The PDK used here is IHP SG13G2 with a modified .lib file: the timing, capacitance and power values were changed, while the .lef, .gds and wire RC files are unchanged. All results below are for the modified .lib, and differ from what the original PDK gives.

## src/rtl/scan_pattern_ctrl.sv

```systemverilog
`default_nettype none
// ============================================================================
// Module   : scan_pattern_ctrl
// Purpose  : Tester-side scan sequencer. Runs one test per start request:
//            it shifts a pattern into the chain, applies one capture cycle,
//            shifts the response out, and compares the response against an
//            expected vector under a mask.
// Ports    : CK            - clock shared with the chain under test
//            RN            - asynchronous reset, active low
//            start         - one-cycle request to run a test (IDLE only)
//            abort         - terminates any running test, priority over start
//            pat_in        - stimulus, bit i -> chain position i
//            exp_in        - expected captured value per position
//            mask_in       - 1 = compare position, 0 = don't care
//            scan_data_out - chain serial output (last flop Q)
//            scan_enable   - 1 = chain shifts, 0 = functional capture
//            scan_data_in  - serial data into the chain
//            busy          - test in progress (SHIFT_IN..SHIFT_OUT)
//            done          - one-cycle completion pulse
//            pass          - compare result, held until the next done
//            resp_out      - captured response, bit i = chain position i
// Revision : 1.0 - initial release
// ============================================================================
module scan_pattern_ctrl #(
  parameter int CHAIN_LEN = 16,
  parameter int CNT_W     = 6
) (
  input  logic                 CK,
  input  logic                 RN,
  input  logic                 start,
  input  logic                 abort,
  input  logic [CHAIN_LEN-1:0] pat_in,
  input  logic [CHAIN_LEN-1:0] exp_in,
  input  logic [CHAIN_LEN-1:0] mask_in,
  input  logic                 scan_data_out,
  output logic                 scan_enable,
  output logic                 scan_data_in,
  output logic                 busy,
  output logic                 done,
  output logic                 pass,
  output logic [CHAIN_LEN-1:0] resp_out
);

  localparam logic [CNT_W-1:0] c_last = CNT_W'(CHAIN_LEN - 1);

  typedef enum logic [2:0] {
    S_IDLE      = 3'd0,
    S_SHIFT_IN  = 3'd1,
    S_CAPTURE   = 3'd2,
    S_SHIFT_OUT = 3'd3,
    S_DONE      = 3'd4
  } state_t;

  state_t               r_state, w_state_nxt;
  logic [CNT_W-1:0]     r_cnt, w_cnt_nxt;
  // Working copy of the pattern; shifted left so the next serial bit is
  // always at the MSB, avoiding a variable bit select.
  logic [CHAIN_LEN-1:0] r_pat, w_pat_nxt;
  logic [CHAIN_LEN-1:0] r_exp, w_exp_nxt;
  logic [CHAIN_LEN-1:0] r_mask, w_mask_nxt;
  logic [CHAIN_LEN-1:0] r_resp, w_resp_nxt;
  logic [CHAIN_LEN-1:0] r_resp_out, w_resp_out_nxt;
  logic                 r_se, w_se_nxt;
  logic                 r_sdi, w_sdi_nxt;
  logic                 r_busy, w_busy_nxt;
  logic                 r_done, w_done_nxt;
  logic                 r_pass, w_pass_nxt;

  // The first bit out of the chain is the one furthest from scan_data_in,
  // so shifting in at the LSB lands it at resp[CHAIN_LEN-1].
  logic [CHAIN_LEN-1:0] w_resp_shift;
  logic                 w_cmp_ok;

  assign w_resp_shift = {r_resp[CHAIN_LEN-2:0], scan_data_out};
  // Compare against the response including the bit sampled this edge, so
  // pass is valid in the same cycle done rises.
  assign w_cmp_ok     = ~|((w_resp_shift ^ r_exp) & r_mask);

  always_ff @(posedge CK or negedge RN) begin
    if (!RN) begin
      r_state    <= S_IDLE;
      r_cnt      <= '0;
      r_pat      <= '0;
      r_exp      <= '0;
      r_mask     <= '0;
      r_resp     <= '0;
      r_resp_out <= '0;
      r_se       <= 1'b0;
      r_sdi      <= 1'b0;
      r_busy     <= 1'b0;
      r_done     <= 1'b0;
      r_pass     <= 1'b0;
    end else begin
      r_state    <= w_state_nxt;
      r_cnt      <= w_cnt_nxt;
      r_pat      <= w_pat_nxt;
      r_exp      <= w_exp_nxt;
      r_mask     <= w_mask_nxt;
      r_resp     <= w_resp_nxt;
      r_resp_out <= w_resp_out_nxt;
      r_se       <= w_se_nxt;
      r_sdi      <= w_sdi_nxt;
      r_busy     <= w_busy_nxt;
      r_done     <= w_done_nxt;
      r_pass     <= w_pass_nxt;
    end
  end

  // Next-state and next-output logic. All outputs are registered, so each
  // branch sets the values the outputs must carry in the *next* state.
  always_comb begin
    w_state_nxt    = r_state;
    w_cnt_nxt      = r_cnt;
    w_pat_nxt      = r_pat;
    w_exp_nxt      = r_exp;
    w_mask_nxt     = r_mask;
    w_resp_nxt     = r_resp;
    w_resp_out_nxt = r_resp_out;
    w_pass_nxt     = r_pass;
    w_se_nxt       = 1'b0;
    w_sdi_nxt      = 1'b0;
    w_busy_nxt     = 1'b0;
    w_done_nxt     = 1'b0;

    if (abort) begin
      w_state_nxt = S_IDLE;
      w_cnt_nxt   = '0;
    end else begin
      case (r_state)
        S_IDLE: begin
          if (start) begin
            w_state_nxt = S_SHIFT_IN;
            w_cnt_nxt   = '0;
            w_exp_nxt   = exp_in;
            w_mask_nxt  = mask_in;
            w_pat_nxt   = {pat_in[CHAIN_LEN-2:0], 1'b0};
            w_sdi_nxt   = pat_in[CHAIN_LEN-1];
            w_se_nxt    = 1'b1;
            w_busy_nxt  = 1'b1;
          end
        end

        S_SHIFT_IN: begin
          w_busy_nxt = 1'b1;
          if (r_cnt == c_last) begin
            w_state_nxt = S_CAPTURE;
            w_cnt_nxt   = '0;
          end else begin
            w_cnt_nxt = r_cnt + CNT_W'(1);
            w_se_nxt  = 1'b1;
            w_sdi_nxt = r_pat[CHAIN_LEN-1];
            w_pat_nxt = {r_pat[CHAIN_LEN-2:0], 1'b0};
          end
        end

        S_CAPTURE: begin
          w_state_nxt = S_SHIFT_OUT;
          w_cnt_nxt   = '0;
          w_se_nxt    = 1'b1;
          w_busy_nxt  = 1'b1;
        end

        S_SHIFT_OUT: begin
          w_resp_nxt = w_resp_shift;
          if (r_cnt == c_last) begin
            w_state_nxt    = S_DONE;
            w_cnt_nxt      = '0;
            w_done_nxt     = 1'b1;
            w_pass_nxt     = w_cmp_ok;
            w_resp_out_nxt = w_resp_shift;
          end else begin
            w_cnt_nxt  = r_cnt + CNT_W'(1);
            w_se_nxt   = 1'b1;
            w_busy_nxt = 1'b1;
          end
        end

        S_DONE: begin
          w_state_nxt = S_IDLE;
          w_cnt_nxt   = '0;
        end

        default: begin
          w_state_nxt = S_IDLE;
          w_cnt_nxt   = '0;
        end
      endcase
    end
  end

  assign scan_enable  = r_se;
  assign scan_data_in = r_sdi;
  assign busy         = r_busy;
  assign done         = r_done;
  assign pass         = r_pass;
  assign resp_out     = r_resp_out;

endmodule
`default_nettype wire

```

## config.mk

```make
export PLATFORM = ihp-sg13g2
export DESIGN_NAME = scan_pattern_ctrl
export DESIGN_NICKNAME = d
export VERILOG_FILES = /design/src/rtl/scan_pattern_ctrl.sv
export SDC_FILE = /design/constraint.sdc
export NUM_CORES = 1
export LEC_CHECK = 0
export BUFFER_PORTS_ARGS = -buffer_cell sg13g2_buf_2
export CAP_MARGIN = 20
export CORE_MARGIN = 18
export CORE_UTILIZATION = 35
export DETAILED_ROUTE_END_ITERATION = 8
export LIB_FILES = /design/modified/sg13g2_stdcell_typ_1p20V_25C.lib
export SYNTH_ARGS = -nofsm -noshare
export SYNTH_HDL_FRONTEND = slang
export SYNTH_SLANG_ARGS = --single-unit
```

## constraint.sdc

```tcl
create_clock -name CK -period 2.1 [get_ports CK]
set_clock_uncertainty 0.15 [all_clocks]
set_input_delay 0.42 -clock CK [delete_from_list [all_inputs] [get_ports CK]]
set_output_delay 0.42 -clock CK [all_outputs]
set_load 0.02 [all_outputs]
```

## ihp-sg13g2_excerpts/config.mk

```make
# From ihp-sg13g2/config.mk (excerpt)
# The design's config.mk overrides what is set with ?=.
export DONT_USE_CELLS += \
sg13g2_lgcp_1 \
sg13g2_sighold \
sg13g2_slgcp_1 \
sg13g2_dfrbp_2
export IO_PLACER_V ?= Metal2
export IO_PLACER_H ?= Metal3
export CORE_MARGIN ?= 17.5
export PLACE_DENSITY ?= 0.65
export MIN_ROUTING_LAYER    ?= Metal2
export MAX_ROUTING_LAYER    ?= Metal5
```

## ihp-sg13g2_excerpts/tech.lef

```lef
# From ihp-sg13g2/lef/sg13g2_tech.lef (excerpt)
LAYER Metal2
  TYPE ROUTING ;
  DIRECTION VERTICAL ;
  PITCH 0.48 ;
  WIDTH 0.20 ;
END Metal2
LAYER Metal3
  TYPE ROUTING ;
  DIRECTION HORIZONTAL ;
  PITCH 0.42 ;
  WIDTH 0.20 ;
END Metal3
LAYER Metal4
  TYPE ROUTING ;
  DIRECTION VERTICAL ;
  PITCH 0.48 ;
  WIDTH 0.20 ;
END Metal4
LAYER Metal5
  TYPE ROUTING ;
  DIRECTION HORIZONTAL ;
  PITCH 0.42 ;
  WIDTH 0.20 ;
END Metal5
# From ihp-sg13g2/lef/sg13g2_stdcell.lef (excerpt)
SITE CoreSite
  CLASS CORE ;
  SIZE 0.48 BY 3.78 ;
END CoreSite
```

## ihp-sg13g2_excerpts/setRC.tcl

```tcl
# From ihp-sg13g2/setRC.tcl (excerpt)
# kohm/um and pF/um, for estimates until the routed wires are extracted.
set_layer_rc -layer Metal2 -resistance 2.53519E-03 -capacitance 1.69121E-04
set_layer_rc -layer Metal3 -resistance 1.54329E-03 -capacitance 1.82832E-04
set_layer_rc -layer Metal4 -resistance 6.31424E-04 -capacitance 1.66454E-04
set_layer_rc -layer Metal5 -resistance 6.84051E-04 -capacitance 8.57431E-05
set_wire_rc -signal -resistance 2.07259E-03 -capacitance 1.73072E-04
set_wire_rc -clock -resistance 2.48603E-03 -capacitance 1.44812E-04
```

## ihp-sg13g2_excerpts/modified/cells.lib

```liberty
/* modified .lib: these are not the original PDK's values */
/* Excerpt of the modified library that the flow read. It holds, for a selection of cell families,
   the type with the most instances after synthesis of run 1. Some cells of the worst setup path
   after synthesis of run 1 are included. Some of that path's arcs have their delay table, with only
   the index points near the path's slews and loads. Of an arc's conditions, only those that set its
   delay on the path are kept. Further tables are examples, with their first few index points only.
   Other cells, attributes and tables are omitted. */
/* /design/modified/sg13g2_stdcell_typ_1p20V_25C.lib (modified) */
library (sg13g2_stdcell_typ_1p20V_25C) {
  delay_model : table_lookup;
  capacitive_load_unit (1,pf);
  leakage_power_unit : "1pW";
  time_unit : "1ns";
  voltage_unit : "1V";
  input_threshold_pct_fall : 50;
  input_threshold_pct_rise : 50;
  nom_voltage : 1.2;
  output_threshold_pct_fall : 50;
  output_threshold_pct_rise : 50;
  slew_lower_threshold_pct_fall : 20;
  slew_lower_threshold_pct_rise : 20;
  slew_upper_threshold_pct_fall : 80;
  slew_upper_threshold_pct_rise : 80;
  power_lut_template (POWER_7x7ds1) {
    variable_1 : input_transition_time;
    variable_2 : total_output_net_capacitance;
  }
  lu_table_template (TIMING_DELAY_7x7ds1) {
    variable_1 : input_net_transition;
    variable_2 : total_output_net_capacitance;
  }
  power_lut_template (passive_POWER_7x1ds1) {
    variable_1 : input_transition_time;
  }
  cell (sg13g2_a21o_1) {
    area : 12.7008;
    pin (X) {
      direction : "output";
      function : "((A1*A2)+B1)";
      timing () {
        related_pin : "B1";
        timing_sense : positive_unate;
        timing_type : combinational;
        when : "(A1 * !A2)";
        cell_rise (TIMING_DELAY_7x7ds1) {
          index_1 ("0.0966, 0.174, 0.3294");
          index_2 ("0.001, 0.0234");
          values ( \
            "0.0782537, 0.139317", \
            "0.09738, 0.160544", \
            "0.124068, 0.191511" \
          );
        }
      }
    }
    pin (A1) {
      direction : "input";
      capacitance : 0.00209254;
      rise_capacitance : 0.00208668;
      fall_capacitance : 0.0020984;
    }
    pin (A2) {
      direction : "input";
      capacitance : 0.00216165;
      rise_capacitance : 0.00219557;
      fall_capacitance : 0.00212773;
    }
    pin (B1) {
      direction : "input";
      capacitance : 0.00202636;
      rise_capacitance : 0.00207589;
      fall_capacitance : 0.00197683;
    }
  }
  cell (sg13g2_a21oi_1) {
    area : 9.072;
    cell_leakage_power : 109.898;
    pin (Y) {
      direction : "output";
      function : "!((A1*A2)+B1)";
    }
    pin (A1) {
      direction : "input";
      capacitance : 0.00232072;
      rise_capacitance : 0.00229916;
      fall_capacitance : 0.00234228;
    }
    pin (A2) {
      direction : "input";
      capacitance : 0.00234811;
      rise_capacitance : 0.00238378;
      fall_capacitance : 0.00231243;
    }
    pin (B1) {
      direction : "input";
      capacitance : 0.00221628;
      rise_capacitance : 0.00227058;
      fall_capacitance : 0.002162;
    }
  }
  cell (sg13g2_and2_1) {
    area : 9.072;
    cell_leakage_power : 123.849;
    pin (X) {
      direction : "output";
      function : "(A*B)";
      timing () {
        related_pin : "B";
        timing_sense : positive_unate;
        timing_type : combinational;
        cell_rise (TIMING_DELAY_7x7ds1) {
          index_1 ("0.174, 0.3294");
          index_2 ("0.001, 0.0234");
          values ( \
            "0.160947, 0.253734", \
            "0.200776, 0.29687" \
          );
        }
      }
    }
    pin (A) {
      direction : "input";
      capacitance : 0.00264426;
      rise_capacitance : 0.00264614;
      fall_capacitance : 0.00264237;
    }
    pin (B) {
      direction : "input";
      capacitance : 0.00263756;
      rise_capacitance : 0.00269308;
      fall_capacitance : 0.00258205;
    }
  }
  cell (sg13g2_buf_1) {
    area : 7.2576;
    cell_leakage_power : 107.007;
    pin (X) {
      direction : "output";
      function : "A";
    }
    pin (A) {
      direction : "input";
      capacitance : 0.0026029;
      rise_capacitance : 0.00263664;
      fall_capacitance : 0.00256916;
    }
  }
  cell (sg13g2_buf_2) {
    area : 9.072;
    pin (X) {
      direction : "output";
      function : "A";
      timing () {
        related_pin : "A";
        timing_sense : positive_unate;
        timing_type : combinational;
        cell_rise (TIMING_DELAY_7x7ds1) {
          index_1 ("0.0186, 0.0966");
          index_2 ("0.001, 0.0468");
          values ( \
            "0.0807384, 0.181731", \
            "0.134652, 0.237201" \
          );
        }
      }
    }
    pin (A) {
      direction : "input";
      capacitance : 0.00301215;
      rise_capacitance : 0.00306245;
      fall_capacitance : 0.00296185;
    }
  }
  cell (sg13g2_buf_4) {
    area : 14.5152;
    pin (X) {
      direction : "output";
      function : "A";
      timing () {
        related_pin : "A";
        timing_sense : positive_unate;
        timing_type : combinational;
        cell_fall (TIMING_DELAY_7x7ds1) {
          index_1 ("0.0966, 0.174");
          index_2 ("0.001, 0.0936");
          values ( \
            "0.143777, 0.237679", \
            "0.179316, 0.276222" \
          );
        }
      }
    }
    pin (A) {
      direction : "input";
      capacitance : 0.00425747;
      rise_capacitance : 0.00443808;
      fall_capacitance : 0.00407688;
    }
  }
  cell (sg13g2_dfrbpq_1) {
    area : 48.9888;
    cell_leakage_power : 296.099;
    pin (Q) {
      direction : "output";
      function : "IQ";
      timing () {
        related_pin : "CLK";
        timing_sense : non_unate;
        timing_type : rising_edge;
        cell_rise (TIMING_DELAY_7x7ds1) {
          index_1 ("0.0186, 0.0966");
          index_2 ("0.001, 0.0234, 0.039");
          values ( \
            "0.2204, 0.312394, 0.37347", \
            "0.273375, 0.36618, 0.427419" \
          );
        }
      }
    }
    pin (CLK) {
      direction : "input";
      capacitance : 0.00299125;
      rise_capacitance : 0.0032069;
      fall_capacitance : 0.00273967;
      internal_power () {
        rise_power (passive_POWER_7x1ds1) {
          index_1 ("0.0186, 0.0966, 0.174");
          values ( \
            "0.00894791, 0.00863501, 0.00865639" \
          );
        }
      }
    }
    pin (D) {
      direction : "input";
      capacitance : 0.00153319;
      rise_capacitance : 0.00152229;
      fall_capacitance : 0.0015441;
    }
    pin (RESET_B) {
      direction : "input";
      capacitance : 0.00549359;
      rise_capacitance : 0.00550432;
      fall_capacitance : 0.00548465;
    }
    ff (IQ,IQN) {
      clear : "RESET_B'";
      clocked_on : "CLK";
      next_state : "D";
    }
  }
  cell (sg13g2_inv_1) {
    area : 5.4432;
    cell_leakage_power : 70.5636;
    pin (Y) {
      direction : "output";
      function : "!(A)";
      timing () {
        related_pin : "A";
        timing_sense : negative_unate;
        timing_type : combinational;
        cell_rise (TIMING_DELAY_7x7ds1) {
          index_1 ("0.0186, 0.0966, 0.174");
          index_2 ("0.001, 0.0234");
          values ( \
            "0.0226212, 0.0933866", \
            "0.0438167, 0.140117", \
            "0.0544052, 0.177133" \
          );
        }
      }
    }
    pin (A) {
      direction : "input";
      capacitance : 0.00246601;
      rise_capacitance : 0.00251051;
      fall_capacitance : 0.00242151;
    }
  }
  cell (sg13g2_mux2_1) {
    area : 18.144;
    cell_leakage_power : 258.656;
    pin (X) {
      direction : "output";
      function : "(!S*A0)+(S*A1)";
      timing () {
        related_pin : "A0";
        timing_sense : positive_unate;
        timing_type : combinational;
        cell_rise (TIMING_DELAY_7x7ds1) {
          index_1 ("0.0186, 0.0966");
          index_2 ("0.001, 0.0234, 0.039");
          values ( \
            "0.0777625, 0.147273, 0.190965", \
            "0.112718, 0.182556, 0.226343" \
          );
        }
      }
      internal_power () {
        related_pin : "S";
        rise_power (POWER_7x7ds1) {
          index_1 ("0.0186, 0.0966, 0.174");
          index_2 ("0.001, 0.0234");
          values ( \
            "0.00989368, 0.0103085", \
            "0.00979412, 0.0101879", \
            "0.00976011, 0.0100768" \
          );
        }
      }
    }
    pin (A0) {
      direction : "input";
      capacitance : 0.00236347;
      rise_capacitance : 0.00239956;
      fall_capacitance : 0.00232737;
    }
    pin (A1) {
      direction : "input";
      capacitance : 0.00245192;
      rise_capacitance : 0.00248787;
      fall_capacitance : 0.00241597;
    }
    pin (S) {
      direction : "input";
      capacitance : 0.00429276;
      rise_capacitance : 0.0043321;
      fall_capacitance : 0.00425343;
    }
  }
  cell (sg13g2_nand2_1) {
    area : 7.2576;
    cell_leakage_power : 70.6837;
    pin (Y) {
      direction : "output";
      function : "!(A*B)";
    }
    pin (A) {
      direction : "input";
      capacitance : 0.00320338;
      rise_capacitance : 0.00324968;
      fall_capacitance : 0.00315708;
    }
    pin (B) {
      direction : "input";
      capacitance : 0.00330571;
      rise_capacitance : 0.00343659;
      fall_capacitance : 0.00317482;
    }
  }
  cell (sg13g2_nand3_1) {
    area : 9.072;
    pin (Y) {
      direction : "output";
      function : "!(A*B*C)";
      timing () {
        related_pin : "B";
        timing_sense : negative_unate;
        timing_type : combinational;
        cell_fall (TIMING_DELAY_7x7ds1) {
          index_1 ("0.0186, 0.0966");
          index_2 ("0.001, 0.0234, 0.039");
          values ( \
            "0.0570468, 0.201848, 0.301359", \
            "0.084852, 0.23868, 0.338692" \
          );
        }
      }
    }
    pin (A) {
      direction : "input";
      capacitance : 0.00319654;
      rise_capacitance : 0.00323647;
      fall_capacitance : 0.00315662;
    }
    pin (B) {
      direction : "input";
      capacitance : 0.00334053;
      rise_capacitance : 0.00345755;
      fall_capacitance : 0.00322352;
    }
    pin (C) {
      direction : "input";
      capacitance : 0.00330688;
      rise_capacitance : 0.00344128;
      fall_capacitance : 0.00317248;
    }
  }
  cell (sg13g2_nor2_2) {
    area : 10.8864;
    pin (Y) {
      direction : "output";
      function : "!(A+B)";
      timing () {
        related_pin : "B";
        timing_sense : negative_unate;
        timing_type : combinational;
        cell_rise (TIMING_DELAY_7x7ds1) {
          index_1 ("0.0186, 0.0966");
          index_2 ("0.001, 0.0234, 0.039, 0.0648");
          values ( \
            "0.0416216, 0.133085, 0.194267, 0.29448", \
            "0.0691238, 0.178544, 0.2411, 0.342015" \
          );
        }
      }
    }
    pin (A) {
      direction : "input";
      capacitance : 0.00481676;
      rise_capacitance : 0.00477881;
      fall_capacitance : 0.0048547;
    }
    pin (B) {
      direction : "input";
      capacitance : 0.00465159;
      rise_capacitance : 0.00477343;
      fall_capacitance : 0.00452973;
    }
  }
  cell (sg13g2_nor2b_1) {
    area : 9.072;
    cell_leakage_power : 119.837;
    pin (Y) {
      direction : "output";
      function : "!(A+!B_N)";
    }
    pin (A) {
      direction : "input";
      capacitance : 0.00242649;
      rise_capacitance : 0.00248783;
      fall_capacitance : 0.00236515;
    }
    pin (B_N) {
      direction : "input";
      capacitance : 0.00188072;
      rise_capacitance : 0.00190579;
      fall_capacitance : 0.00185566;
    }
  }
  cell (sg13g2_nor3_1) {
    area : 9.072;
    pin (Y) {
      direction : "output";
      function : "!(A+B+C)";
      timing () {
        related_pin : "A";
        timing_sense : negative_unate;
        timing_type : combinational;
        cell_rise (TIMING_DELAY_7x7ds1) {
          index_1 ("0.0186, 0.0966");
          index_2 ("0.001, 0.0234");
          values ( \
            "0.102867, 0.369307", \
            "0.137136, 0.405999" \
          );
        }
      }
    }
    pin (A) {
      direction : "input";
      capacitance : 0.00249911;
      rise_capacitance : 0.00246521;
      fall_capacitance : 0.00253301;
    }
    pin (B) {
      direction : "input";
      capacitance : 0.00250848;
      rise_capacitance : 0.0025005;
      fall_capacitance : 0.00251646;
    }
    pin (C) {
      direction : "input";
      capacitance : 0.00240597;
      rise_capacitance : 0.00247023;
      fall_capacitance : 0.00234171;
    }
  }
  cell (sg13g2_o21ai_1) {
    area : 9.072;
    cell_leakage_power : 81.0496;
    pin (Y) {
      direction : "output";
      function : "!((A1+A2)*B1)";
      timing () {
        related_pin : "A1";
        timing_sense : negative_unate;
        timing_type : combinational;
        cell_rise (TIMING_DELAY_7x7ds1) {
          index_1 ("0.0186, 0.0966");
          index_2 ("0.001, 0.0234, 0.039");
          values ( \
            "0.070852, 0.237045, 0.350843", \
            "0.101069, 0.271394, 0.385492" \
          );
        }
      }
    }
    pin (A1) {
      direction : "input";
      capacitance : 0.00340527;
      rise_capacitance : 0.00349882;
      fall_capacitance : 0.00331171;
    }
    pin (A2) {
      direction : "input";
      capacitance : 0.00337401;
      rise_capacitance : 0.00356282;
      fall_capacitance : 0.0031852;
    }
    pin (B1) {
      direction : "input";
      capacitance : 0.00324173;
      rise_capacitance : 0.00333262;
      fall_capacitance : 0.00315084;
    }
  }
  cell (sg13g2_or2_1) {
    area : 9.072;
    cell_leakage_power : 134.427;
    pin (X) {
      direction : "output";
      function : "(A+B)";
      timing () {
        related_pin : "A";
        timing_sense : positive_unate;
        timing_type : combinational;
        cell_rise (TIMING_DELAY_7x7ds1) {
          index_1 ("0.0186, 0.0966");
          index_2 ("0.001, 0.0234, 0.039");
          values ( \
            "0.062567, 0.135799, 0.184009", \
            "0.103819, 0.177631, 0.225901" \
          );
        }
      }
    }
    pin (A) {
      direction : "input";
      capacitance : 0.00202437;
      rise_capacitance : 0.00201663;
      fall_capacitance : 0.00203212;
    }
    pin (B) {
      direction : "input";
      capacitance : 0.00188364;
      rise_capacitance : 0.00192615;
      fall_capacitance : 0.00184112;
    }
  }
  cell (sg13g2_xor2_1) {
    area : 14.5152;
    cell_leakage_power : 99.8012;
    pin (X) {
      direction : "output";
      function : "(A^B)";
      timing () {
        related_pin : "A";
        timing_sense : non_unate;
        timing_type : combinational;
        cell_rise (TIMING_DELAY_7x7ds1) {
          index_1 ("0.0186, 0.0966");
          index_2 ("0.001, 0.0234, 0.039");
          values ( \
            "0.0675351, 0.219267, 0.323188", \
            "0.100441, 0.257332, 0.361591" \
          );
        }
      }
      internal_power () {
        related_pin : "B";
        rise_power (POWER_7x7ds1) {
          index_1 ("0.0186, 0.0966");
          index_2 ("0.001, 0.0234");
          values ( \
            "0.00645675, 0.0060763", \
            "0.00582355, 0.0057731" \
          );
        }
      }
    }
    pin (A) {
      direction : "input";
      capacitance : 0.0053431;
      rise_capacitance : 0.00540669;
      fall_capacitance : 0.0052795;
    }
    pin (B) {
      direction : "input";
      capacitance : 0.00477612;
      rise_capacitance : 0.0048516;
      fall_capacitance : 0.00470064;
    }
  }
}
```

Results with the modified .lib:
* The excerpt's cells in the synthesized netlist of run 1
** Instances and area
- dfrbpq_1 :: count 92, area 4507.0 um^2
- mux2_1 :: count 63, area 1143.1 um^2
- nand2_1 :: count 24, area 174.2 um^2
- o21ai_1 :: count 23, area 208.7 um^2
- a21oi_1 :: count 18, area 163.3 um^2
- xor2_1 :: count 16, area 232.2 um^2
- nor2b_1 :: count 14, area 127.0 um^2
- buf_1 :: count 8, area 58.1 um^2
- inv_1 :: count 6, area 32.7 um^2
- and2_1 :: count 4, area 36.3 um^2
- nand3_1 :: count 4, area 36.3 um^2
- buf_2 :: count 3, area 27.2 um^2
- nor3_1 :: count 3, area 27.2 um^2
- buf_4 :: count 2, area 29.0 um^2
- a21o_1 :: count 2, area 25.4 um^2
- nor2_2 :: count 1, area 10.9 um^2
- or2_1 :: count 1, area 9.1 um^2
- types not in the excerpt (10) :: count 27, area 320.8 um^2
- total :: count 311, area 7168.4 um^2

* Cell delays on the worst setup path before layout of run 1
No wires, ideal clock.
** Launch
- Path type :: input port to flip-flop
- Arrival at the input port :: 0.4200 ns
** Arcs
- nor2_2 :: pins B -> Y, transitions fall -> rise, input slew 0.0000 ns, output load 0.0283 pF, arc delay 0.1413 ns
- and2_1 :: pins B -> X, transitions rise -> rise, input slew 0.1796 ns, output load 0.0031 pF, arc delay 0.1709 ns
- buf_2 :: pins A -> X, transitions rise -> rise, input slew 0.0407 ns, output load 0.0274 pF, arc delay 0.1544 ns
- nand3_1 :: pins B -> Y, transitions rise -> fall, input slew 0.0962 ns, output load 0.0070 pF, arc delay 0.1262 ns
- buf_4 :: pins A -> X, transitions fall -> fall, input slew 0.1121 ns, output load 0.0408 pF, arc delay 0.1915 ns
- nor3_1 :: pins A -> Y, transitions fall -> rise, input slew 0.0689 ns, output load 0.0021 pF, arc delay 0.1378 ns
- a21o_1 :: pins B1 -> X, transitions rise -> rise, input slew 0.1007 ns, output load 0.0015 pF, arc delay 0.0807 ns
** At the end point
- Arrival time :: 1.4229 ns
- Required time :: 1.7854 ns
- Setup slack :: 0.3626 ns

Results with the modified .lib:
==> flow_summary_export.csv, run 1 <==
group,metric,value,unit
status,outcome,"finished, violations left",
power_and_ir_drop,intPower,3140,uW
setup_path,worst_path_max_delay_cell,"dfrbpq_1",
floorplan,core,0.0199,mm2
clocking,worstSkewPairLatency,0.48,ns
clocking,max-clock-path-buffers,2,
sta,max_freq,531,MHz
clocking,cts_setup_buffers,0,
run,cap_violations,0,
floorplan,tap_cells,0,
yosys,ys_ff_latch,92,
setup_path,cpMostUsedCell,"buf_4",
sta,drv_slew,0,
setup_path,required,2.25,ns
routing,vias,2607,
finish,nets,496,
power_and_ir_drop,pwr-share-comb,7.4,%
sta,finalCritPeriodShare,89.6,%
grt,antenna_found_initial,0,
power_and_ir_drop,p_seq_share,55.1,%
place,placedCellCount,407,
finish,final_cells,445,
finish,multi_input_area,0.00247,mm2
floorplan,io_pins,74,
finish,seq_area,0.00451,mm2
status,violations,"fanout limit",
setup_path,regToRegStartpoint,"r_cnt[0]",
finish,antennaDiodeCount,0,
yosys,syn-mean-instance-area,23.1,um2
floorplan,die_area,0.0321,mm2
setup_path,cp_max_fo,8,
yosys,synth_area,0.00717,mm2
sta,post-route-min-period,1.88,ns
grt,overflow,0,
power_and_ir_drop,power_density,424,mW/mm2
grt,grt_max_degree,17,
clocking,path_clk_slew,0.05,ns
finish,final_core_util,45.9,%
yosys,synthCells,311,
sta,finalSetupViolations,0,
routing,wl_metal4,219,um
setup_path,cpLargestDelayFamily,"simple AND/OR/NAND/NOR gates",
finish,drive_above_1_share,25.8,%
min_path,hp-start,"pat_in[0]",
setup_path,cp_slowest_stage_delay,0.33,ns
yosys,seq_area_frac_synth,62.9,%
power_and_ir_drop,clkPwrFrac,37.5,%
routing,detail_route.wl_per_cell,27.9,um
sta,whs,0.0141,ns
clocking,cts.sinks,92,
clocking,cts_root_buffer,"buf_8",
floorplan,die_y,179,um
power_and_ir_drop,p_leak,0.589,uW
setup_path,critPathLaunchType,"flop",
routing,drt_pass1_iterations,4,
routing,viasPerCell,5.86,
sta,final.setup.tns,0,ns
setup_path,cp.buffers_inverters,2,
clocking,cts_tree,"built",
routing,drc_errors,0,
routing,drtIter0Drc,135,
routing,wirelength_metal2,6430,um
sta,drv_fanout,1,
floorplan,die_x,179,um
routing,metal3_length,5760,um
clocking,cts_buffers,17,
routing,routed_wl,12400,um
place,dp_hpwl,9750,um
grt,grt_pass1_wl,19100,um
floorplan,start_util,36.0,%
setup_path,startpoint,"r_cnt[0]",
power_and_ir_drop,fin_total_pwr,3880,uW
power_and_ir_drop,ir_worst_vdd,4370,uV
routing,postRouteAntennaNets,0,
clocking,htree_levels,4,
min_path,min_path_type,"primary input to flop",
setup_path,arrival,2.03,ns
setup_path,worstSetupPathType,"flop to flop",
power_and_ir_drop,power.switching,739,uW
grt,first_global_vias,2830,
yosys,synth_nets,364,
place,routabilityCongestion,0.497,
sta,worst_pin_slew,0.519,ns
place,port_buffers,73,
yosys,synthFlopType,"dfrbpq_1",
yosys,synth_cell_types,27,
grt,track_usage,5.45,%
setup_path,path_cells,"and3_1 -> and3_2 -> a21o_1 -> buf_4 -> buf_4 -> nand2_1 -> o21ai_1",
sta,max_slew_margin,79.3,%
power_and_ir_drop,switching_share,19.0,%
sta,rsz0062_at_grt,"no",
floorplan,rows,37,
sta,hold_viol_final,0,
setup_path,crit_path_end_kind,"flop",
yosys,ys_warn_count,1,
finish,area_delta_synth_final,27.5,%
finish,fillers,1131,
worst paths after layout:
path	slack (ns)	depth (start not counted)	to
max	0.22	7	r_pat[10]
min	0.01	3	r_pat[1]
max reg2reg	0.22	7	r_pat[10]
min reg2reg	0.24	2	r_pat[1]
max in group asynchronous	0.98	3	r_state[0]
min in group asynchronous	0.21	1	done
worst min-delay path: cells and delay by family:
kind	cells	cell delay (ns)
AOI/OAI and AO/OA	1	0.06
buffers and inverters	2	0.12
cell type report:
cell class                 count  area share (%)
sequential                    92            49.3
inverter                       6           0.357
multi-input combinational    198            27.0
clock buffer                  21            8.59
timing repair buffer         128            14.8
power by group through the flow:
stage	clock network [uW]	registers [uW]	logic (uW)
after floorplan	0	2150	170
after global placement	0	2160	268
after detailed placement	0	2160	275
after CTS	1480	2140	281
after global routing	1550	2150	322
final	1450	2140	288
synth_stat cells (3+ instances only):
library cell,n,area share (%)
a21oi_1,18,2.3
a22oi_1,9,1.4
and2_1,4,0.51
buf_1,8,0.81
buf_2,3,0.38
dfrbpq_1,92,63
inv_1,6,0.46
mux2_1,63,16
nand2_1,24,2.4
nand3_1,4,0.51
nand4_1,3,0.46
nor2_1,4,0.40
nor2b_1,14,1.8
nor3_1,3,0.38
o21ai_1,23,2.9
xor2_1,16,3.2
per-layer routing:
metal | track usage, % | share of wire, % | vias to the layer above
Metal3 | 9.29 | 46 | 45
Metal5 | 0 | 0 | -
Metal1 | - | - | 1430
Metal2 | 12.8 | 52 | 1132
Metal4 | 0.0141 | 1.8 | 0
repair_timing:
item / CTS / global route
gates resized for setup: 0 / 1
hold buffers: 4 / 13
setup endpoints to repair: 0 / 1
hold endpoints to repair: 4 / 13
cells in the final DEF (no fill, tap or decap), drive strengths merged, types with 4 or more instances in the layout:
cell / instances
a22oi: 9
dlygate4sd3: 17
and2: 4
buf: 132
nand2: 25
nor2: 5
dfrbpq: 92
a21oi: 18
o21ai: 23
inv: 6
xor2: 16
mux2: 63
nand3: 4
nor2b: 14
flip-flops by register name, indices dropped and copies added (netlist names):
register and cells:
pass 1, scan_data_in 1, done 1, resp_out 16, busy 1, r_resp 15, r_exp 16, r_mask 16
scan_enable 1, r_cnt 6, r_pat 15, r_state 3
kinds of logic after synthesis:
family	after synthesis	share of synthesized area (%)
compound gates	52	6.91
flops	92	62.9
buf+inv	21	2.71
simple gates	65	7.92
xor+xnor	18	3.64
mux	63	15.9
metrics by stage:
stage	cell area [um2]	worst slack (ns)
CTS	8930	0.154
detailed placement	8080	0.0469
global placement	8070	0.0468
finish	9140	0.217
floorplan	7170	0.363
global route	9140	0.0216
(Power assumes the default switching activity.)
==> inputs of run 2 (changes only) <==
--- a/config.mk
+++ b/config.mk
@@ -5,10 +5,11 @@
 export SDC_FILE = /design/constraint.sdc
 export NUM_CORES = 1
 export LEC_CHECK = 0
+export ABC_AREA = 1
 export BUFFER_PORTS_ARGS = -buffer_cell sg13g2_buf_2
 export CAP_MARGIN = 20
 export CORE_MARGIN = 18
-export CORE_UTILIZATION = 35
+export CORE_UTILIZATION = 38
 export DETAILED_ROUTE_END_ITERATION = 8
 export LIB_FILES = /design/modified/sg13g2_stdcell_typ_1p20V_25C.lib
 export SYNTH_ARGS = -nofsm -noshare
Results with the modified .lib:
==> flow_summary_export.csv, run 2 <==
group,metric,value,unit
routing,detail_route.wl_per_cell,23.8,um
setup_path,cp.buffers_inverters,2,
routing,drtIter0Drc,125,
grt,track_usage,6.14,%
finish,final_area,0.00927,mm2
yosys,post-synth-top-area-cell,"dfrbpq_1",
status,violations,"fanout limit",
finish,nets,616,
floorplan,tap_cells,0,
setup_path,path_cells,"nand3_1 -> nor2_2 -> a221oi_1 -> buf_1 -> buf_8 -> nor2_1 -> a21oi_1",
power_and_ir_drop,fin_total_pwr,4980,uW
setup_path,required,2.26,ns
yosys,synth_area,0.00749,mm2
power_and_ir_drop,intPower,3770,uW
routing,routed_wl,13400,um
sta,max_slew_margin,86.1,%
finish,area_delta_synth_final,23.8,%
yosys,netlist_top_cells_count,"a21oi_1, dfrbpq_1, nor2_1",
routing,postRouteAntennaNets,0,
yosys,ys_top_cells_by_area,"dfrbpq_1, a21oi_1, nor2_1, inv_1, mux2_1",
sta,drv_fanout,1,
floorplan,io_pins,74,
grt,antenna_found_initial,0,
yosys,synthCells,434,
sta,hold_viol_final,0,
clocking,htree_levels,4,
routing,drc_errors,0,
grt,grt_pass1_wl,21700,um
yosys,seq_area_frac_synth,60.2,%
setup_path,arrival,1.86,ns
yosys,ys_warn_count,1,
sta,finalCritPeriodShare,80.8,%
clocking,holdBufCountCts,1,
clocking,post_cts_resized,0,
min_path,min_delay_path_depth,3,
sta,drv_slew,0,
setup_path,cp_max_fo,8,
yosys,syn-mean-instance-area,17.2,um2
power_and_ir_drop,switching_share,24.2,%
routing,vias,3192,
yosys,ys_ff_latch,92,
finish,final_common_cell,"a21oi_1",
power_and_ir_drop,power.switching,1210,uW
grt,grt_max_degree,17,
clocking,path_clk_slew,0.05,ns
grt,overflow,0,
finish,final_cells,565,
floorplan,die_y,176,um
place,dp_hpwl,10500,um
clocking,max-clock-path-buffers,2,
sta,rsz0062_at_grt,"no",
yosys,synthFlopType,"dfrbpq_1",
setup_path,crit_path_end_kind,"flop",
finish,antennaDiodeCount,0,
yosys,post-synth-top-area-fraction,60.2,%
floorplan,core,0.0190,mm2
sta,final.setup.tns,0,ns
place,place_area,0.00835,mm2
setup_path,r2r_cells,7,
setup_path,cp_slowest_stage_delay,0.31,ns
yosys,synth_nets,487,
finish,drive_above_1_share,20.4,%
clocking,worstSkewPairLatency,0.48,ns
grt,first_global_vias,3474,
power_and_ir_drop,p_leak,0.529,uW
clocking,cts_buffers,17,
run,cap_violations,0,
power_and_ir_drop,power_density,537,mW/mm2
status,outcome,"finished, violations left",
power_and_ir_drop,p_seq_share,54.2,%
power_and_ir_drop,ir_worst_vdd,3270,uV
power_and_ir_drop,pwr-share-comb,16.3,%
routing,drt_pass1_iterations,4,
place,routabilityCongestion,0.493,
setup_path,crit_cells,7,
floorplan,die_x,176,um
routing,viasPerCell,5.65,
min_path,min_path_type,"primary input to flop",
power_and_ir_drop,clkPwrFrac,29.5,%
sta,worst_pin_slew,0.350,ns
sta,post-route-min-period,1.70,ns
clocking,cts_root_buffer,"buf_8",
floorplan,die_area,0.0311,mm2
setup_path,cpLargestDelayFamily,"simple AND/OR/NAND/NOR gates",
setup_path,worstSetupPathType,"flop to flop",
clocking,cts.sinks,92,
clocking,cts_setup_buffers,0,
finish,final_cell_mix,"a21oi_1, dfrbpq_1, buf_2",
place,port_buffers,73,
floorplan,rows,36,
yosys,synth_cell_types,25,
clocking,cts_tree,"built",
place,placedCellCount,536,
floorplan,start_util,39.4,%
setup_path,critPathLaunchType,"flop",
sta,max_freq,589,MHz
sta,finalSetupViolations,0,
setup_path,worst_path_max_delay_cell,"dfrbpq_1",
finish,fillers,1100,
finish,final_core_util,48.8,%
yosys,synth_most_common_cell,"a21oi_1",
[run 2: power by group through the flow]
| stage | clock, uW | sequential (uW) | combinational [uW] |
|---|---|---|---|
| detailed placement | 0 | 2730 | 816 |
| CTS | 1490 | 2700 | 822 |
| global route | 1570 | 2740 | 954 |
| finish | 1470 | 2700 | 812 |
| floorplan | 0 | 2670 | 569 |
| global placement | 0 | 2720 | 787 |
[run 2: stage by stage]
step	setup slack, ns	hold slack (ns)
CTS	0.392	0.00110
global route	0.260	0.0000147
finish	0.403	0.0188
floorplan	0.668	0.191
detailed placement	0.198	0.211
global placement	0.243	0.203
[run 2: worst paths after layout]
path / start / end / slack (ns)
setup / recovery: r_cnt[1] / r_pat[11] / 0.40
min in group asynchronous: RN / resp_out[7] / 0.20
hold / removal: pat_in[0] / r_pat[1] / 0.02
max in group asynchronous: RN / r_resp[2] / 0.90
setup reg to reg: r_cnt[1] / r_pat[11] / 0.40
hold reg to reg: r_mask[0] / r_mask[0] / 0.22
[run 2: logic make-up after synthesis]
logic type / synth area share (%)
buffers and inverters: 7.15
flip-flops: 60.2
XOR/XNOR: 0.582
multiplexers: 3.39
AO/OA/AOI/OAI: 13.7
AND/OR/NAND/NOR: 15.0
[run 2: metal layers]
layer	global-route usage [%]	wire, um
Metal2	15.5	7530
Metal3	9.70	5830
Metal5	0	0
Metal4	0	76
[run 2: area by class of cell]
| cell class | instances | area, um2 | share of cell area, % |
|---|---|---|---|
| multi-input combinational | 267 | 2440 | 26.4 |
| inverter | 57 | 321 | 3.46 |
| sequential | 92 | 4510 | 48.6 |
| clock buffer | 21 | 786 | 8.48 |
| timing repair buffer | 128 | 1210 | 13.1 |
[run 2: tightest hold or removal path: stages]
cell	delay, ns
buf_2	0.09
nand3b_1	0.05
o21ai_1	0.04
==> inputs of run 3 (changes only) <==
--- a/config.mk
+++ b/config.mk
@@ -5,7 +5,7 @@
 export SDC_FILE = /design/constraint.sdc
 export NUM_CORES = 1
 export LEC_CHECK = 0
-export ABC_AREA = 1
+export ABC_AREA = 0
 export BUFFER_PORTS_ARGS = -buffer_cell sg13g2_buf_2
 export CAP_MARGIN = 20
 export CORE_MARGIN = 18
==> constraint.sdc (replaced) <==
create_clock -name CK -period 1.7 [get_ports CK]
set_clock_uncertainty 0.15 [all_clocks]
set_input_delay 0.34 -clock CK [delete_from_list [all_inputs] [get_ports CK]]
set_output_delay 0.34 -clock CK [all_outputs]
set_load 0.02 [all_outputs]
Results with the modified .lib:
==> flow_summary_export.csv, run 3 (same netlist as run 1, synthesis figures left out) <==
group,metric,value,unit
status,outcome,"finished, violations left",
power_and_ir_drop,clkPwrFrac,27.2,%
setup_path,regToRegStartpoint,"r_cnt[2]",
sta,drv_slew,0,
routing,drt_pass1_iterations,4,
clocking,cts_root_buffer,"buf_4",
finish,antennaDiodeCount,0,
place,placedCellCount,420,
clocking,cts_tree,"built",
place,port_buffers,73,
routing,drc_errors,0,
min_path,hp-start,"start",
setup_path,arrival,1.91,ns
floorplan,die_area,0.0301,mm2
finish,fillers,1004,
setup_path,r2r_cells,6,
run,cap_violations,0,
place,dp_hpwl,9560,um
min_path,min_path_type,"primary input to flop",
power_and_ir_drop,switching_share,19.1,%
floorplan,start_util,38.5,%
setup_path,worstSetupPathType,"flop to flop",
power_and_ir_drop,power.switching,798,uW
setup_path,crit_path_end_kind,"flop",
grt,grt_pass1_wl,20300,um
status,violations,"fanout limit",
routing,vias,2823,
sta,worst_pin_slew,0.329,ns
sta,rsz0062_at_grt,"yes",
sta,max_freq,593,MHz
place,routabilityCongestion,0.513,
sta,drv_fanout,1,
clocking,path_clk_slew,0.06,ns
setup_path,r2r-end,"resp_out[1]",
power_and_ir_drop,ir_worst_vdd,3490,uV
finish,final_common_cell,"buf_2",
finish,nets,550,
clocking,cts_buffers,17,
routing,viasPerCell,5.66,
finish,final_cells,499,
sta,hold_viol_final,0,
min_path,holdPathEnd,"r_cnt[3]",
setup_path,critPathLaunchType,"flop",
routing,detail_route.wl_per_cell,25.6,um
grt,grt_max_degree,17,
floorplan,rows,36,
finish,area_delta_synth_final,32.8,%
routing,drtIter0Drc,94,
finish,final_cell_mix,"buf_2, dfrbpq_1, mux2_1",
floorplan,die_x,173,um
power_and_ir_drop,p_leak,0.510,uW
grt,overflow,0,
clocking,cts.sinks,92,
floorplan,die_y,173,um
sta,final.setup.tns,0,ns
setup_path,required,1.92,ns
grt,antenna_found_initial,0,
grt,track_usage,5.90,%
routing,routed_wl,12800,um
place,pre_cts_ws,-0.0540,ns
power_and_ir_drop,p_seq_share,63.1,%
clocking,htree_levels,4,
sta,finalSetupViolations,0,
grt,first_global_vias,3165,
clocking,worstSkewPairLatency,0.54,ns
power_and_ir_drop,intPower,3380,uW
finish,drive_above_1_share,25.9,%
sta,post-route-min-period,1.69,ns
setup_path,cp_max_fo,8,
sta,max_slew_margin,86.9,%
sta,finalCritPeriodShare,99.2,%
floorplan,tap_cells,0,
sta,timing.final.ws_setup,0.0134,ns
routing,postRouteAntennaNets,0,
min_path,min_delay_path_depth,6,
setup_path,r2r_setup_slack,0.01,ns
floorplan,core,0.0186,mm2
clocking,max-clock-path-buffers,2,
floorplan,io_pins,74,
power_and_ir_drop,power_density,438,mW/mm2
power_and_ir_drop,pwr-share-comb,9.7,%
-- run 3: changes by cell type in the layout (fill, tap and decap cells not counted), moves of 15 or more --
cell           before  now
buf_8               5   21
nor2_1             73    4
inv_1              55    6
mux2_1             14   63
dlygate4sd3_1       8   51
xor2_1              1   16
a21oi_1            93   18
buf_16             16    0
o21ai_1             7   23
-- run 3: what timing repair did --
action                                  in CTS  in global routing
gates cloned                                 0                  0
setup buffers                                0                  7
endpoints found under the setup margin       4                 37
endpoints found under the hold margin       51                  0
pin swaps                                    0                  2
hold buffers                                51                  0
gates resized for setup                      1                 14
-- run 3: worst max path at each step --
stage                  start           to  slack (ns)  cells after the start
global route        r_cnt[1]  resp_out[1]       -0.03                      6
global placement       abort    r_exp[15]        0.02                      5
detailed placement     abort    r_exp[13]       -0.05                      5
finish              r_cnt[2]  resp_out[1]        0.01                      6
floorplan              abort         pass        0.04                      7
CTS                 r_cnt[2]  resp_out[8]        0.03                      6
-- run 3: layer usage --
metal   wire length [um]  track usage, %  vias to the layer above
Metal5                 0               0                        -
Metal4               125               0                        0
Metal3              5890            9.86                       26
Metal2              6740            14.3                     1262
Metal1                 -               -                     1535
-- run 3: cell type report --
| type | instances | area [um2] | share of cell area (%) |
|---|---|---|---|
| timing repair buffer | 182 | 2080 | 21.8 |
| inverter | 6 | 32.7 | 0.343 |
| sequential | 92 | 4510 | 47.4 |
| multi-input combinational | 198 | 2470 | 25.9 |
| clock buffer | 21 | 428 | 4.50 |
-- run 3: through the flow --
stage | total power, uW | hold slack [ns] | util, % | instance area, um2
after CTS | 4200 | 0.112 | 50.5 | 9410
after detailed placement | 3010 | 0.220 | 43.7 | 8140
after global routing | 4350 | 0.133 | 51.1 | 9520
after global placement | 3000 | 0.218 | 43.7 | 8140
after floorplan | 2860 | 0.203 | - | 7170
final | 4170 | 0.135 | 51.1 | 9520
-- run 3: power by group through the flow --
stage | Sequential, uW | Clock (uW) | Combinational [uW]
after floorplan | 2650 | 0 | 210
after global placement | 2670 | 0 | 331
after detailed placement | 2680 | 0 | 338
after CTS | 2640 | 1170 | 395
after global routing | 2650 | 1250 | 450
final | 2630 | 1140 | 404
-- run 3: worst max-delay path, stage by stage (launching register included) --
cell	delay (ns)
dfrbpq_2	0.28
and3_1	0.18
and3_2	0.22
nand3_1	0.19
buf_2	0.21
buf_8	0.15
mux2_1	0.14
